## src/rtl/piso_sequencer_pkg.sv

```systemverilog
// rtl/piso_sequencer_pkg.sv - shared state encoding and sizing helper for the PISO sequencer
package piso_sequencer_pkg;

  typedef enum logic [1:0] {
    IDLE     = 2'd0,
    LOADING  = 2'd1,
    SHIFTING = 2'd2
  } state_t;

  // Ceiling log2, never less than 1 so a counter always has at least one bit.
  function automatic int clog2_min1(input int v);
    int r;
    r = 0;
    while ((1 << r) < v) r++;
    return (r < 1) ? 1 : r;
  endfunction

endpackage

```

## src/rtl/piso_bit_timer.sv

```systemverilog
// rtl/piso_bit_timer.sv - bit-period divider producing one tick every DIV enabled cycles
module piso_bit_timer
  import piso_sequencer_pkg::*;
#(
  parameter int DIV = 3
) (
  input  logic clk,
  input  logic reset,
  input  logic clear,
  input  logic en,
  output logic tick
);

  localparam int CW = clog2_min1(DIV);
  localparam logic [CW-1:0] LAST = CW'(DIV - 1);

  logic [CW-1:0] divcnt;

  assign tick = en && (divcnt == LAST);

  always_ff @(posedge clk) begin
    if (reset || clear) begin
      divcnt <= '0;
    end else if (en) begin
      divcnt <= tick ? '0 : divcnt + 1'b1;
    end
  end

endmodule

```

## src/rtl/piso_sequencer.sv

```systemverilog
// rtl/piso_sequencer.sv - accepts words over VALID/READY and drives PISO LOAD/CE, MSB first
module piso_sequencer
  import piso_sequencer_pkg::*;
#(
  parameter int WIDTH = 4,
  parameter int DIV   = 3
) (
  input  logic             CLK,
  input  logic             RESET,
  input  logic [WIDTH-1:0] I,
  input  logic             VALID,
  output logic             READY,
  output logic [WIDTH-1:0] PI,
  output logic             LOAD,
  output logic             CE,
  output logic             BUSY,
  output logic             DONE
);

  localparam int BW = clog2_min1(WIDTH) + 1;
  localparam logic [BW-1:0] LAST_BIT = BW'(WIDTH - 1);

  state_t           state, state_nx;
  logic [BW-1:0]    bitcnt, bitcnt_nx;
  logic [WIDTH-1:0] pi_nx;
  logic             done_nx;
  logic             tick;

  piso_bit_timer #(.DIV(DIV)) u_timer (
    .clk   (CLK),
    .reset (RESET),
    .clear (state == IDLE),
    .en    (state != IDLE),
    .tick  (tick)
  );

  always_ff @(posedge CLK) begin
    if (RESET) begin
      state  <= IDLE;
      bitcnt <= '0;
      PI     <= '0;
      DONE   <= 1'b0;
    end else begin
      state  <= state_nx;
      bitcnt <= bitcnt_nx;
      PI     <= pi_nx;
      DONE   <= done_nx;
    end
  end

  always_comb begin
    state_nx  = state;
    bitcnt_nx = bitcnt;
    pi_nx     = PI;
    done_nx   = 1'b0;
    READY     = 1'b0;
    LOAD      = 1'b0;
    CE        = 1'b0;
    BUSY      = 1'b0;
    case (state)
      IDLE: begin
        READY = 1'b1;
        if (VALID) begin
          pi_nx    = I;
          state_nx = LOADING;
        end
      end
      LOADING: begin
        LOAD = 1'b1;
        CE   = tick;
        BUSY = 1'b1;
        if (tick) begin
          bitcnt_nx = '0;
          state_nx  = SHIFTING;
        end
      end
      SHIFTING: begin
        BUSY = 1'b1;
        // The final bit keeps its whole period; no shift is issued after it.
        CE   = tick && (bitcnt < LAST_BIT);
        if (tick) begin
          bitcnt_nx = bitcnt + 1'b1;
          if (bitcnt == LAST_BIT) begin
            state_nx = IDLE;
            done_nx  = 1'b1;
          end
        end
      end
      default: state_nx = IDLE;
    endcase
  end

endmodule

```

## config.mk

```make
export PLATFORM = ihp-sg13g2
export DESIGN_NAME = piso_sequencer
export DESIGN_NICKNAME = d
export VERILOG_FILES = /design/src/rtl/piso_sequencer_pkg.sv /design/src/rtl/piso_bit_timer.sv /design/src/rtl/piso_sequencer.sv
export SDC_FILE = /design/constraint.sdc
export NUM_CORES = 1
export LEC_CHECK = 0
export BUFFER_PORTS_ARGS = -buffer_cell sg13g2_buf_2
export CORE_AREA = 20 20 83 86
export CTS_CLUSTER_DIAMETER = 100
export DETAILED_ROUTE_END_ITERATION = 7
export DIE_AREA = 0 0 103 106
export GPL_ROUTABILITY_DRIVEN = 0
export GPL_TIMING_DRIVEN = 1
export PLACE_DENSITY = 0.54
export SLEW_MARGIN = 10
export SYNTH_ARGS = -nofsm -noshare
export SYNTH_HDL_FRONTEND = slang
export SYNTH_SLANG_ARGS = --single-unit
```

## constraint.sdc

```tcl
create_clock -name CLK -period 0.8 [get_ports CLK]
set_input_delay 0.16 -clock CLK [delete_from_list [all_inputs] [get_ports CLK]]
set_output_delay 0.16 -clock CLK [all_outputs]
set_load 0.02 [all_outputs]
```

# ---- Word level (Yosys, flattened, before mapping)
# Index checks and enable logic that the tools add are counted.
dict set report word_totals {
  ff_bits 12
  inputBits 7
  output_inout_bits 9
  elab_cells 43
}
dict set report classes {
  add_sub_neg 2
  order_cmp 1
  eq_ne 8
  mux 14
  n_bitwise 2
  reduce_logical 11
}
# operator count
set ops {}
lappend ops {{2-to-1 mux 2 bit} 5}
lappend ops {{!= test 2 bit, second input constant} 4}
lappend ops {{2-to-1 mux 3 bit} 2}
lappend ops {{case mux 2 bit (3 select lines)} 1}
lappend ops {{case mux 3 bit (2 select lines)} 1}
lappend ops {{== test 2 bit, second input constant} 2}
lappend ops {{2-to-1 mux 1 bit} 4}
lappend ops {{AND reduction 4 bit} 1}
lappend ops {{nonzero test 2 bit} 2}
lappend ops {{adder 3 x 1 -> 3 bit, second input constant} 1}
lappend ops {{== test 3 x 2 -> 1 bit, second input constant} 1}
lappend ops {{less-than comparator 3 x 2 -> 1 bit, second input constant} 1}
lappend ops {{AND reduction 3 bit} 1}
lappend ops {{OR reduction 3 bit} 1}
lappend ops {{adder 2 x 1 -> 2 bit, second input constant} 1}
lappend ops {{== test 2 x 1 -> 1 bit, second input constant} 1}
lappend ops {{logical AND 1 bit} 2}
lappend ops {{zero test 2 bit} 1}
lappend ops {{inverter 1 bit} 2}
lappend ops {{case mux 1 bit (2 select lines)} 1}
lappend ops {{AND reduction 2 bit} 1}
lappend ops {{OR reduction 2 bit} 1}
lappend ops {{logical OR 1 bit} 1}

# ---- Depth between registers and ports, before layout
# Gate-level depths: netlist (run 1).
dict set report depth {
  ltp_word 4
  depth_mapped 6
  mapped_depth_nobuf 4
}

# ---- Hierarchy
# A second synthesis (run 1) with hierarchy kept.
dict set report hier_totals {
  hier_cells 79
  area_unflattened_um2 1251.9
}
# module n_inst cells_per_inst area_each_um2 seq_area_each_um2
set modules_own_cells {}
lappend modules_own_cells {piso_sequencer 1 67 1032.4 489.9}
lappend modules_own_cells {piso_bit_timer 1 12 219.5 98.0}

# ---- Worst setup path after synthesis (run 1)
# No wires, ideal clock.
dict set report synth_path {
  path_kind {register -> output}
  from {register state[0]}
  to {output port CE}
  t_arrival_ps 669
  t_required_ps 640
  setup_slack_ps -29
  path_stages_with_launch 5
  path_buffers 1
  cell_sequence {dfrbpq_1 > buf_16 > nor2b_2 > a21oi_1 > nor2_1}
}
dict set report synth_between {
  elab_chain_cells 4
  elab_cells_between_ends 6
  classes_between {2 x eq/ne; 1 x mux; 3 x reduce/logical}
}
# element line_no
set synth_lines {}
lappend synth_lines {{from (decl)} piso_sequencer.sv:23} ;# state_t state, state_nx;
lappend synth_lines {{from (signal assigned)} piso_sequencer.sv:44} ;# state <= state_nx;
lappend synth_lines {{nonzero test 2 bit} piso_sequencer.sv:33} ;# .en (state != IDLE),
lappend synth_lines {{logical AND 1 bit} piso_bit_timer.sv:19} ;# assign tick = en && (divcnt == LAST);
lappend synth_lines {{logical AND 1 bit} piso_sequencer.sv:80} ;# CE = tick && (bitcnt < LAST_BIT);
lappend synth_lines {{case mux 1 bit (2 select lines) (*)} piso_sequencer.sv:60} ;# case (state)
lappend synth_lines {{to (decl)} piso_sequencer.sv:15} ;# output logic CE,
# Mark *: on every way between the ends. The rest lies on a longest branch, timed or not.

# ---- Final worst setup path (run 1)
dict set report layout_path {
  from {register state[1]}
  to {register state[1]}
}
dict set report layout_between {
  elab_chain_cells 4
  elab_cells_between_ends 11
  classes_between {6 x eq/ne; 1 x mux; 4 x reduce/logical}
}
# element line_no
set layout_lines {}
lappend layout_lines {{nonzero test 2 bit} piso_sequencer.sv:33}
lappend layout_lines {{logical AND 1 bit} piso_bit_timer.sv:19}
lappend layout_lines {{!= test 2 bit (no line)} -}
lappend layout_lines {{AND reduction 4 bit (no line)} -}
# Parallel ways exist; a longest one is shown, timed or not.
# A chain may end at the register's enable or synchronous reset.

==> results of run 1 <==
==> stage by stage <==
stage | TNS (ns) | hold WS (ns) | power, mW
after global routing | -1.392 | 0.1610 | 1.221
after CTS | -0.4634 | 0.1544 | 1.173
after floorplan | 0 | 0.2201 | 0.9288
final | -0.5967 | 0.1592 | 1.179
after detailed placement | -0.0006039 | 0.2943 | 0.9559
after global placement | 0 | 0.2877 | 0.9548
==> cell type report <==
type | count | share of cell area
Clock buffer | 3 | 0.01703
Inverter | 3 | 0.01135
Multi-Input combinational cell | 49 | 0.3099
Sequential cell | 12 | 0.3734
Tie cell | 12 | 0.05448
Timing Repair Buffer | 42 | 0.2338
==> power by group <==
group / switching [mW] / total, mW / internal, mW
Clock: 0.129 / 0.204 / 0.0754
Combinational: 0.0715 / 0.138 / 0.0667
Sequential: 0.00881 / 0.837 / 0.828
==> logic make-up (layout without fill, tap and decap cells) <==
logic type / count (synthesis) / in the layout / synth area share
AO/OA/AOI/OAI: 17 / 17 / 0.1372
flip-flops: 12 / 12 / 0.5111
other: 1 / 12 / 0.006310
AND/OR/NAND/NOR: 32 / 32 / 0.2634
buffers and inverters: 6 / 48 / 0.08202
==> sequential cells by signal (all words and copies together), names as in the netlist <==
register and count:
DONE 1, bitcnt 3, PI 4, u_timer.divcnt 2, state 2
==> worst paths after layout <==
path                              start                     end  cells after the start
setup / recovery  state[1]$_SDFFE_PP0P_   state[1]$_SDFFE_PP0P_                      8
hold / removal                    RESET  bitcnt[0]$_SDFFE_PP0P_                      2
setup reg to reg  state[1]$_SDFFE_PP0P_   state[1]$_SDFFE_PP0P_                      8
hold reg to reg      PI[1]$_SDFFE_PP0P_      PI[1]$_SDFFE_PP0P_                      2
==> layout by cell type (no fill, tap or decap) <==
cell type and instances:
a21oi_1 8, a21oi_2 1, a22oi_1 2, and2_1 3
buf_1 20, buf_2 23, buf_8 2, dfrbpq_1 7
dfrbpq_2 5, inv_1 2, inv_2 1, nand2_1 6
nand2_2 1, nand2b_2 1, nand3_1 4, nand4_1 1
nor2_1 4, nor2_2 2, nor2b_1 1, nor2b_2 2
nor3_2 3, nor4_1 1, nor4_2 1, o21ai_1 6
or2_1 1, or3_1 1, tiehi 12
==> worst register-to-register path: stages, from the launching register on <==
cell      delay [ns]
dfrbpq_2        0.21
buf_2           0.09
nor2b_2         0.09
buf_1           0.09
buf_1           0.06
buf_1           0.06
buf_1           0.06
a22oi_1         0.06
nor2_1          0.07
==> Yosys cell counts <==
cell type	n	area share
o21ai_1	6	0.047
nand3_1	4	0.032
nor2b_1	1	0.0079
nor3_1	2	0.016
or3_1	1	0.011
nor4_1	2	0.019
inv_2	1	0.0063
a22oi_1	2	0.019
nand2b_2	1	0.013
nor2_2	1	0.0095
tiehi	1	0.0063
nand4_1	1	0.0095
nand2_1	6	0.038
nor2_1	5	0.032
buf_1	1	0.0063
inv_1	2	0.0095
a21oi_1	9	0.071
nor2b_2	2	0.022
buf_16	1	0.039
and2_1	3	0.024
nor3_2	1	0.014
or2_1	1	0.0079
buf_8	1	0.021
nand2_2	1	0.0095
dfrbpq_1	12	0.51
==> routing by layer <==
metal / vias to the layer above / GRT usage / share of wire
Metal5: - / 0 / 0
Metal1: 338 / - / -
Metal4: 0 / 0.002299 / 0.063
Metal3: 23 / 0.03983 / 0.33
Metal2: 259 / 0.08828 / 0.60
==> what timing repair did <==
action | 4_1_cts | 5_1_grt
cloned | 0 | 0
setup buffers | 10 | 5
gates resized for setup | 11 | 8
setup endpoints to repair | 7 | 14
pin swaps | 3 | 7
==> impl_metrics.env, run 1 <==
export IMPL_syn_to_final_growth_pct=38.96
export IMPL_dp_cells=103
export IMPL_start_util=0.3048
export IMPL_via_count=620
export IMPL_yosys_warnings=1
export IMPL_r2r_slack_ns=-0.13
export IMPL_cp_arrival_ns=0.99
export IMPL_vias_per_cell=5.124
export IMPL_hold_buffers=0
export IMPL_track_usage=0.03063
export IMPL_synth_area_mm2=0.001150
export IMPL_die_area_mm2=0.01092
export IMPL_coreArea_mm2=0.003774
export IMPL_fin_crit_ns=0.9321
export IMPL_crit_path_end_kind="flop"
export IMPL_wl_metal3_um=785
export IMPL_drv_slew=0
export IMPL_post_route_period_util=1.165
export IMPL_crit_type="flop to flop"
export IMPL_final_area_mm2=0.001598
export IMPL_numClockSinks=12
export IMPL_nWellTaps=0
export IMPL_ioPinCount=16
export IMPL_pwr_density_cell_mw_per_mm2=737.8
export IMPL_crit_path_start_kind="flop"
export IMPL_grt_pass1_wl_um=3564
export IMPL_peakVddDrop_mv=3.173
export IMPL_avgSynthCellArea_um2=16.92
export IMPL_wl_metal4_um=148
export IMPL_worst_path_buf_inv=5
export IMPL_place_hpwl_um=1650
export IMPL_tightest_slew_ns=0.1231
export IMPL_cts_tree="done"
export IMPL_grt_pass1_vias=630
export IMPL_timing_critical_path_mode_cell="buf_1"
export IMPL_cts_buffers=3
export IMPL_port_buffers=15
export IMPL_slew_headroom=0.9509
export IMPL_totalWireLength_um=2351
export IMPL_utilization=0.4236
export IMPL_drv_fanout=0
export IMPL_dr_pass1_iters=4
export IMPL_cts_buffer_depth=2
export IMPL_seq_area_frac_synth=0.5111
export IMPL_skew_ns=0.004617
export IMPL_drc=0
export IMPL_drive_above_1_share=0.3471
export IMPL_crit_path_max_fanout=4
export IMPL_clk_pin_slew_worst_paths_ns=0.07
export IMPL_hp_class="input port to flop"
export IMPL_cpMaxStageDelayCell="dfrbpq_2"
export IMPL_overflow=0
export IMPL_worst_slack_ns=-0.1321
export IMPL_antenna_left=0
export IMPL_cp_slowest_stage_delay_ns=0.21
export IMPL_critical_path_top_delay_family="buffers and inverters"
export IMPL_maxCapViolations=0
export IMPL_multi_input_area_um2=495.3
export IMPL_grt_antenna_before_repair=0
export IMPL_hold_viol_final=0
export IMPL_die_width_um=103
export IMPL_place_ws_ns=-0.0006039
export IMPL_yosys_register_bits=12
export IMPL_placed_cell_area_mm2=0.001381
export IMPL_yosysUniqueCellTypes=25
export IMPL_leakagePower_nw=140.6
export IMPL_setup_viol_count_final=7
export IMPL_rows=16
export IMPL_antennaDiodeCount=0
export IMPL_status="finished, violations left"
export IMPL_wl_per_cell_um=19.43
export IMPL_grt_max_degree=8
export IMPL_drtIter0Drc=37
export IMPL_required_ns=0.85
export IMPL_fp_dieH_um=106
export IMPL_rsz0062_at_grt="true"
export IMPL_wl_metal2_um=1417
export IMPL_regArea_um2=596.9
export IMPL_final_cells=121
export IMPL_cts_root_buf="buf_2"
export IMPL_max_freq_mhz=1073
export IMPL_clock_latency_ns=0.17
export IMPL_final_nets=130
export IMPL_path_cells="buf_2 > nor2b_2 > buf_1 > buf_1 > buf_1 > buf_1 > a22oi_1 > nor2_1"
export IMPL_htree_levels=1
export IMPL_fill_cells=251
export IMPL_violations="negative setup slack"
export IMPL_syn_inst=68
Note: power is estimated with default switching activity, not from simulation.
==> inputs of run 2 (changes only) <==
CELL_PAD_IN_SITES_DETAIL_PLACEMENT = 2   (was default)
CELL_PAD_IN_SITES_GLOBAL_PLACEMENT = 2   (was default)
PLACE_DENSITY = 0.75   (was 0.54)
==> impl_metrics.env, run 2 (synthesis results as in run 1) <==
export IMPL_post_route_period_util=1.253
export IMPL_drive_above_1_share=0.4286
export IMPL_final_cell_mix="buf_2, tiehi, dfrbpq_1, a21oi_1, buf_1"
export IMPL_maxCapViolations=0
export IMPL_overflow=0
export IMPL_antenna_left=0
export IMPL_clk_pin_slew_worst_paths_ns=0.08
export IMPL_layout_commonest_cell="buf_2"
export IMPL_crit_end="BUSY"
export IMPL_vias_per_cell=5.446
export IMPL_crit_path_max_fanout=3
export IMPL_wl_per_cell_um=26.74
export IMPL_syn_to_final_growth_pct=40.69
export IMPL_dr_pass1_iters=4
export IMPL_dp_cells=101
export IMPL_crit_path_end_kind="output pin"
export IMPL_grt_antenna_before_repair=0
export IMPL_coreArea_mm2=0.003774
export IMPL_crit_path_start_kind="flop"
export IMPL_tightest_slew_ns=0.1503
export IMPL_utilization=0.4288
export IMPL_violations="negative setup slack"
export IMPL_grt_max_degree=8
export IMPL_drv_fanout=0
export IMPL_die_width_um=103
export IMPL_crit_type="flop to output pin"
export IMPL_nWellTaps=0
export IMPL_rr_endpoint="PI[2]$_SDFFE_PP0P_"
export IMPL_r2r_start="state[0]$_SDFFE_PP0P_"
export IMPL_ioPinCount=16
export IMPL_cts_buffer_depth=2
export IMPL_hold_buffers=0
export IMPL_rows=16
export IMPL_fp_dieH_um=106
export IMPL_crit_path_start="state[0]$_SDFFE_PP0P_"
export IMPL_totalWireLength_um=2995
export IMPL_status="finished, violations left"
export IMPL_total_power_mw=1.210
export IMPL_drc=0
export IMPL_track_usage=0.03718
export IMPL_fin_crit_ns=1.002
export IMPL_clock_latency_ns=0.18
export IMPL_start_util=0.3048
export IMPL_placed_cell_area_mm2=0.001368
export IMPL_numClockSinks=12
export IMPL_required_ns=0.64
export IMPL_worst_slack_ns=-0.2021
export IMPL_drv_slew=0
export IMPL_hold_viol_final=0
export IMPL_hp_class="input port to flop"
export IMPL_antennaDiodeCount=0
export IMPL_place_hpwl_um=2039
export IMPL_drtIter0Drc=33
export IMPL_peakVddDrop_mv=5.126
export IMPL_final_area_mm2=0.001618
export IMPL_r2r_slack_ns=-0.13
export IMPL_pwr_density_cell_mw_per_mm2=747.7
export IMPL_fill_cells=265
export IMPL_top_register="PI"
export IMPL_max_freq_mhz=997.9
export IMPL_cts_tree="done"
export IMPL_via_count=610
export IMPL_die_area_mm2=0.01092
export IMPL_final_cells=112
export IMPL_rsz0062_at_grt="true"
export IMPL_largest_reg_flops=4
export IMPL_grt_pass1_vias=641
export IMPL_cts_buffers=3
export IMPL_cp_arrival_ns=0.84
export IMPL_htree_levels=1
export IMPL_setup_viol_count_final=15
export IMPL_port_buffers=15
export IMPL_ff2ff_path_depth=7
export IMPL_slew_headroom=0.9400
export IMPL_reg_top3="PI: 4 flops, bitcnt: 3 flops"
export IMPL_finalSetupTns_ns=-1.499
export IMPL_final_nets=121
export IMPL_grt_pass1_wl_um=4262
export IMPL_skew_ns=0.01070
export IMPL_leakagePower_nw=138.4
export IMPL_cts_root_buf="buf_2"
[run 2: cell count changes in the layout (fill, tap and decap cells not counted), moves of 2 or more]
cell and delta:
buf_1 -12, buf_8 +4, nand2_1 -3, nand2_2 +3, buf_2 -2
[run 2: what timing repair did]
action                                 CTS  global route
setup buffers                            4             4
endpoints found under the hold margin    0             0
setup endpoints to repair                9            15
pin swaps                                2            11
resized for setup                       11            14
[run 2: worst max-delay path: stages (launching register included)]
cell and delay (ns):
dfrbpq_2 0.22, buf_8 0.08, buf_1 0.08, nor2_2 0.09, or2_1 0.12, buf_8 0.08
[run 2: report_power, final]
| group | internal (mW) | switching, mW |
|---|---|---|
| Sequential | 0.828 | 0.00875 |
| Combinational | 0.0823 | 0.0839 |
| Clock | 0.0755 | 0.132 |
[run 2: worst min-delay path by stage]
stage	cells after the start	slack [ns]	startpoint	end
5_1_grt	2	0.16	RESET	bitcnt[0]$_SDFFE_PP0P_
3_5_place_dp	1	0.30	u_timer.divcnt[1]$_SDFFE_PP0P_	u_timer.divcnt[0]$_SDFFE_PP0P_
6_report	2	0.16	RESET	u_timer.divcnt[1]$_SDFFE_PP0P_
2_1_floorplan	1	0.22	RESET	u_timer.divcnt[1]$_SDFFE_PP0P_
3_3_place_gp	1	0.29	u_timer.divcnt[1]$_SDFFE_PP0P_	u_timer.divcnt[0]$_SDFFE_PP0P_
4_1_cts	2	0.14	RESET	bitcnt[0]$_SDFFE_PP0P_
[run 2: through the flow]
stage,hold slack (ns),setup slack (ns)
after global placement,0.2851,0.03538
final,0.1575,-0.2021
after CTS,0.1374,-0.1741
after floorplan,0.2201,0.01618
after detailed placement,0.2973,-0.002227
after global routing,0.1562,-0.2549
[run 2: final cells by class]
type | count | area [µm²] | area share
Multi-Input combinational cell | 49 | 513.5 | 0.3173
Tie cell | 12 | 87.09 | 0.05381
Inverter | 3 | 18.14 | 0.01121
Sequential cell | 12 | 595.1 | 0.3677
Timing Repair Buffer | 33 | 377.4 | 0.2332
Clock buffer | 3 | 27.22 | 0.01682
[run 2: routing by layer]
metal | part of all wire | GRT usage | wire [µm] | vias to the layer above
Metal3 | 0.40 | 0.05168 | 1210 | 11
Metal4 | 0.026 | 0 | 78 | 0
Metal5 | 0 | 0 | 0 | -
Metal1 | - | - | - | 325
Metal2 | 0.57 | 0.1053 | 1706 | 274
==> inputs of run 3 (changes only) <==
PLACE_DENSITY = 0.72   (was 0.75)
clock period = 1.18 ns   (was 0.8 ns; I/O delays follow)
==> impl_metrics.env, run 3 (synthesis results as in run 1) <==
export IMPL_peakVddDrop_mv=2.567
export IMPL_setup_viol_count_final=0
export IMPL_finalSetupTns_ns=0
export IMPL_coreArea_mm2=0.003774
export IMPL_skew_ns=0.002699
export IMPL_syn_to_final_growth_pct=16.88
export IMPL_overflow=0
export IMPL_top_register="PI"
export IMPL_maxCapViolations=0
export IMPL_postCtsSetupRepairBufs=0
export IMPL_grt_pass1_wl_um=3801
export IMPL_drc=0
export IMPL_final_nets=106
export IMPL_cp_arrival_ns=0.86
export IMPL_required_ns=0.94
export IMPL_total_power_mw=0.7623
export IMPL_ioPinCount=16
export IMPL_drv_fanout=0
export IMPL_crit_path_end_kind="output pin"
export IMPL_crit_path_start_kind="flop"
export IMPL_via_count=494
export IMPL_hp_class="input port to flop"
export IMPL_drv_slew=0
export IMPL_cts_root_buf="buf_2"
export IMPL_place_ws_ns=0.2307
export IMPL_worst_slack_ns=0.08561
export IMPL_seq_power_share=0.747
export IMPL_grt_antenna_before_repair=0
export IMPL_drtIter0Drc=27
export IMPL_layout_commonest_cell="buf_2"
export IMPL_worst_path_buf_inv=2
export IMPL_rsz0062_at_grt="false"
export IMPL_start_util=0.3048
export IMPL_p_sw_frac=0.1623
export IMPL_leakagePower_nw=152.0
export IMPL_cpMaxStageDelayCell="dfrbpq_2"
export IMPL_track_usage=0.03179
export IMPL_grt_max_degree=9
export IMPL_drive_above_1_share=0.2887
export IMPL_path_cells="buf_1 > nor3_2 > a21oi_1 > nor2_1 > buf_2"
export IMPL_numClockSinks=12
export IMPL_reg_top3="PI: 4 flops, bitcnt: 3 flops"
export IMPL_r2r_slack_ns=0.33
export IMPL_internal_power_mw=0.6384
export IMPL_slew_headroom=0.9340
export IMPL_nWellTaps=0
export IMPL_fp_dieH_um=106
export IMPL_cts_buffer_depth=2
export IMPL_dr_pass1_iters=3
export IMPL_clkPwrFrac=0.166
export IMPL_placed_cell_area_mm2=0.001314
export IMPL_grt_pass1_vias=561
export IMPL_critical_path_top_delay_family="flip-flops"
export IMPL_max_freq_mhz=913.8
export IMPL_pwr_density_cell_mw_per_mm2=567.0
export IMPL_largest_reg_flops=4
export IMPL_totalWireLength_um=2317
export IMPL_cts_buffers=3
export IMPL_hold_viol_final=0
export IMPL_comb_power_share=0.087
export IMPL_cp_slowest_stage_delay_ns=0.23
export IMPL_cts_tree="done"
export IMPL_post_route_period_util=0.9274
export IMPL_clock_latency_ns=0.16
export IMPL_tightest_slew_ns=0.1655
export IMPL_antenna_left=0
export IMPL_htree_levels=1
export IMPL_rows=16
export IMPL_power_switching_mw=0.1237
export IMPL_status="complete, no violations"
export IMPL_die_area_mm2=0.01092
export IMPL_port_buffers=15
export IMPL_final_area_mm2=0.001344
export IMPL_crit_type="flop to output pin"
export IMPL_whs_ns=0.2348
export IMPL_vias_per_cell=5.093
export IMPL_crit_path_max_fanout=8
export IMPL_final_cell_mix="buf_2, tiehi, dfrbpq_1, a21oi_1"
export IMPL_antennaDiodeCount=0
export IMPL_place_hpwl_um=1906
export IMPL_wl_per_cell_um=23.89
export IMPL_clk_pin_slew_worst_paths_ns=0.06
export IMPL_die_width_um=103
export IMPL_fin_crit_ns=1.094
[run 3: timing repair]
action	4_1_cts	5_1_grt
hold buffers	0	0
resized for setup	0	2
setup endpoints to repair	0	2
[run 3: area by class of cell]
class                      count  area [µm²]
clock buffer                   3       27.22
sequential                    12       591.5
tie                           12       87.09
timing repair buffer          18       159.7
fill                         275        2429
inverter                       3       18.14
multi-input combinational     49       460.9
[run 3: worst paths after layout]
kind                                             from                      to  depth (start not counted)
worst max-delay path            state[0]$_SDFFE_PP0P_                      CE                          5
worst min-delay path                            RESET   state[1]$_SDFFE_PP0P_                          2
worst min register to register     PI[2]$_SDFFE_PP0P_      PI[2]$_SDFFE_PP0P_                          2
worst max register to register  state[0]$_SDFFE_PP0P_  bitcnt[2]$_SDFFE_PP0P_                          4
[run 3: per-layer routing]
layer / share of wire / up-vias / global-route usage / wire length, µm
Metal2: 0.63 / 204 / 0.08552 / 1468
Metal1: - / 290 / - / -
Metal3: 0.37 / 0 / 0.04740 / 848
Metal4: 0 / 0 / 0 / 0
Metal5: 0 / - / 0 / 0
[run 3: power by group through the flow]
stage / Sequential, mW / Combinational [mW] / Clock (mW)
after floorplan: 0.580 / 0.0492 / 0
after global placement: 0.578 / 0.0663 / 0
after detailed placement: 0.578 / 0.0680 / 0
after CTS: 0.568 / 0.0685 / 0.133
after global routing: 0.569 / 0.0752 / 0.147
final: 0.569 / 0.0666 / 0.126
[run 3: through the flow]
| step | cells | util |
|---|---|---|
| global placement | 94 | 0.3481 |
| CTS | 97 | 0.3553 |
| detailed placement | 94 | 0.3481 |
| floorplan | 79 | - |
| global route | 97 | 0.3563 |
| finish | 97 | 0.3563 |
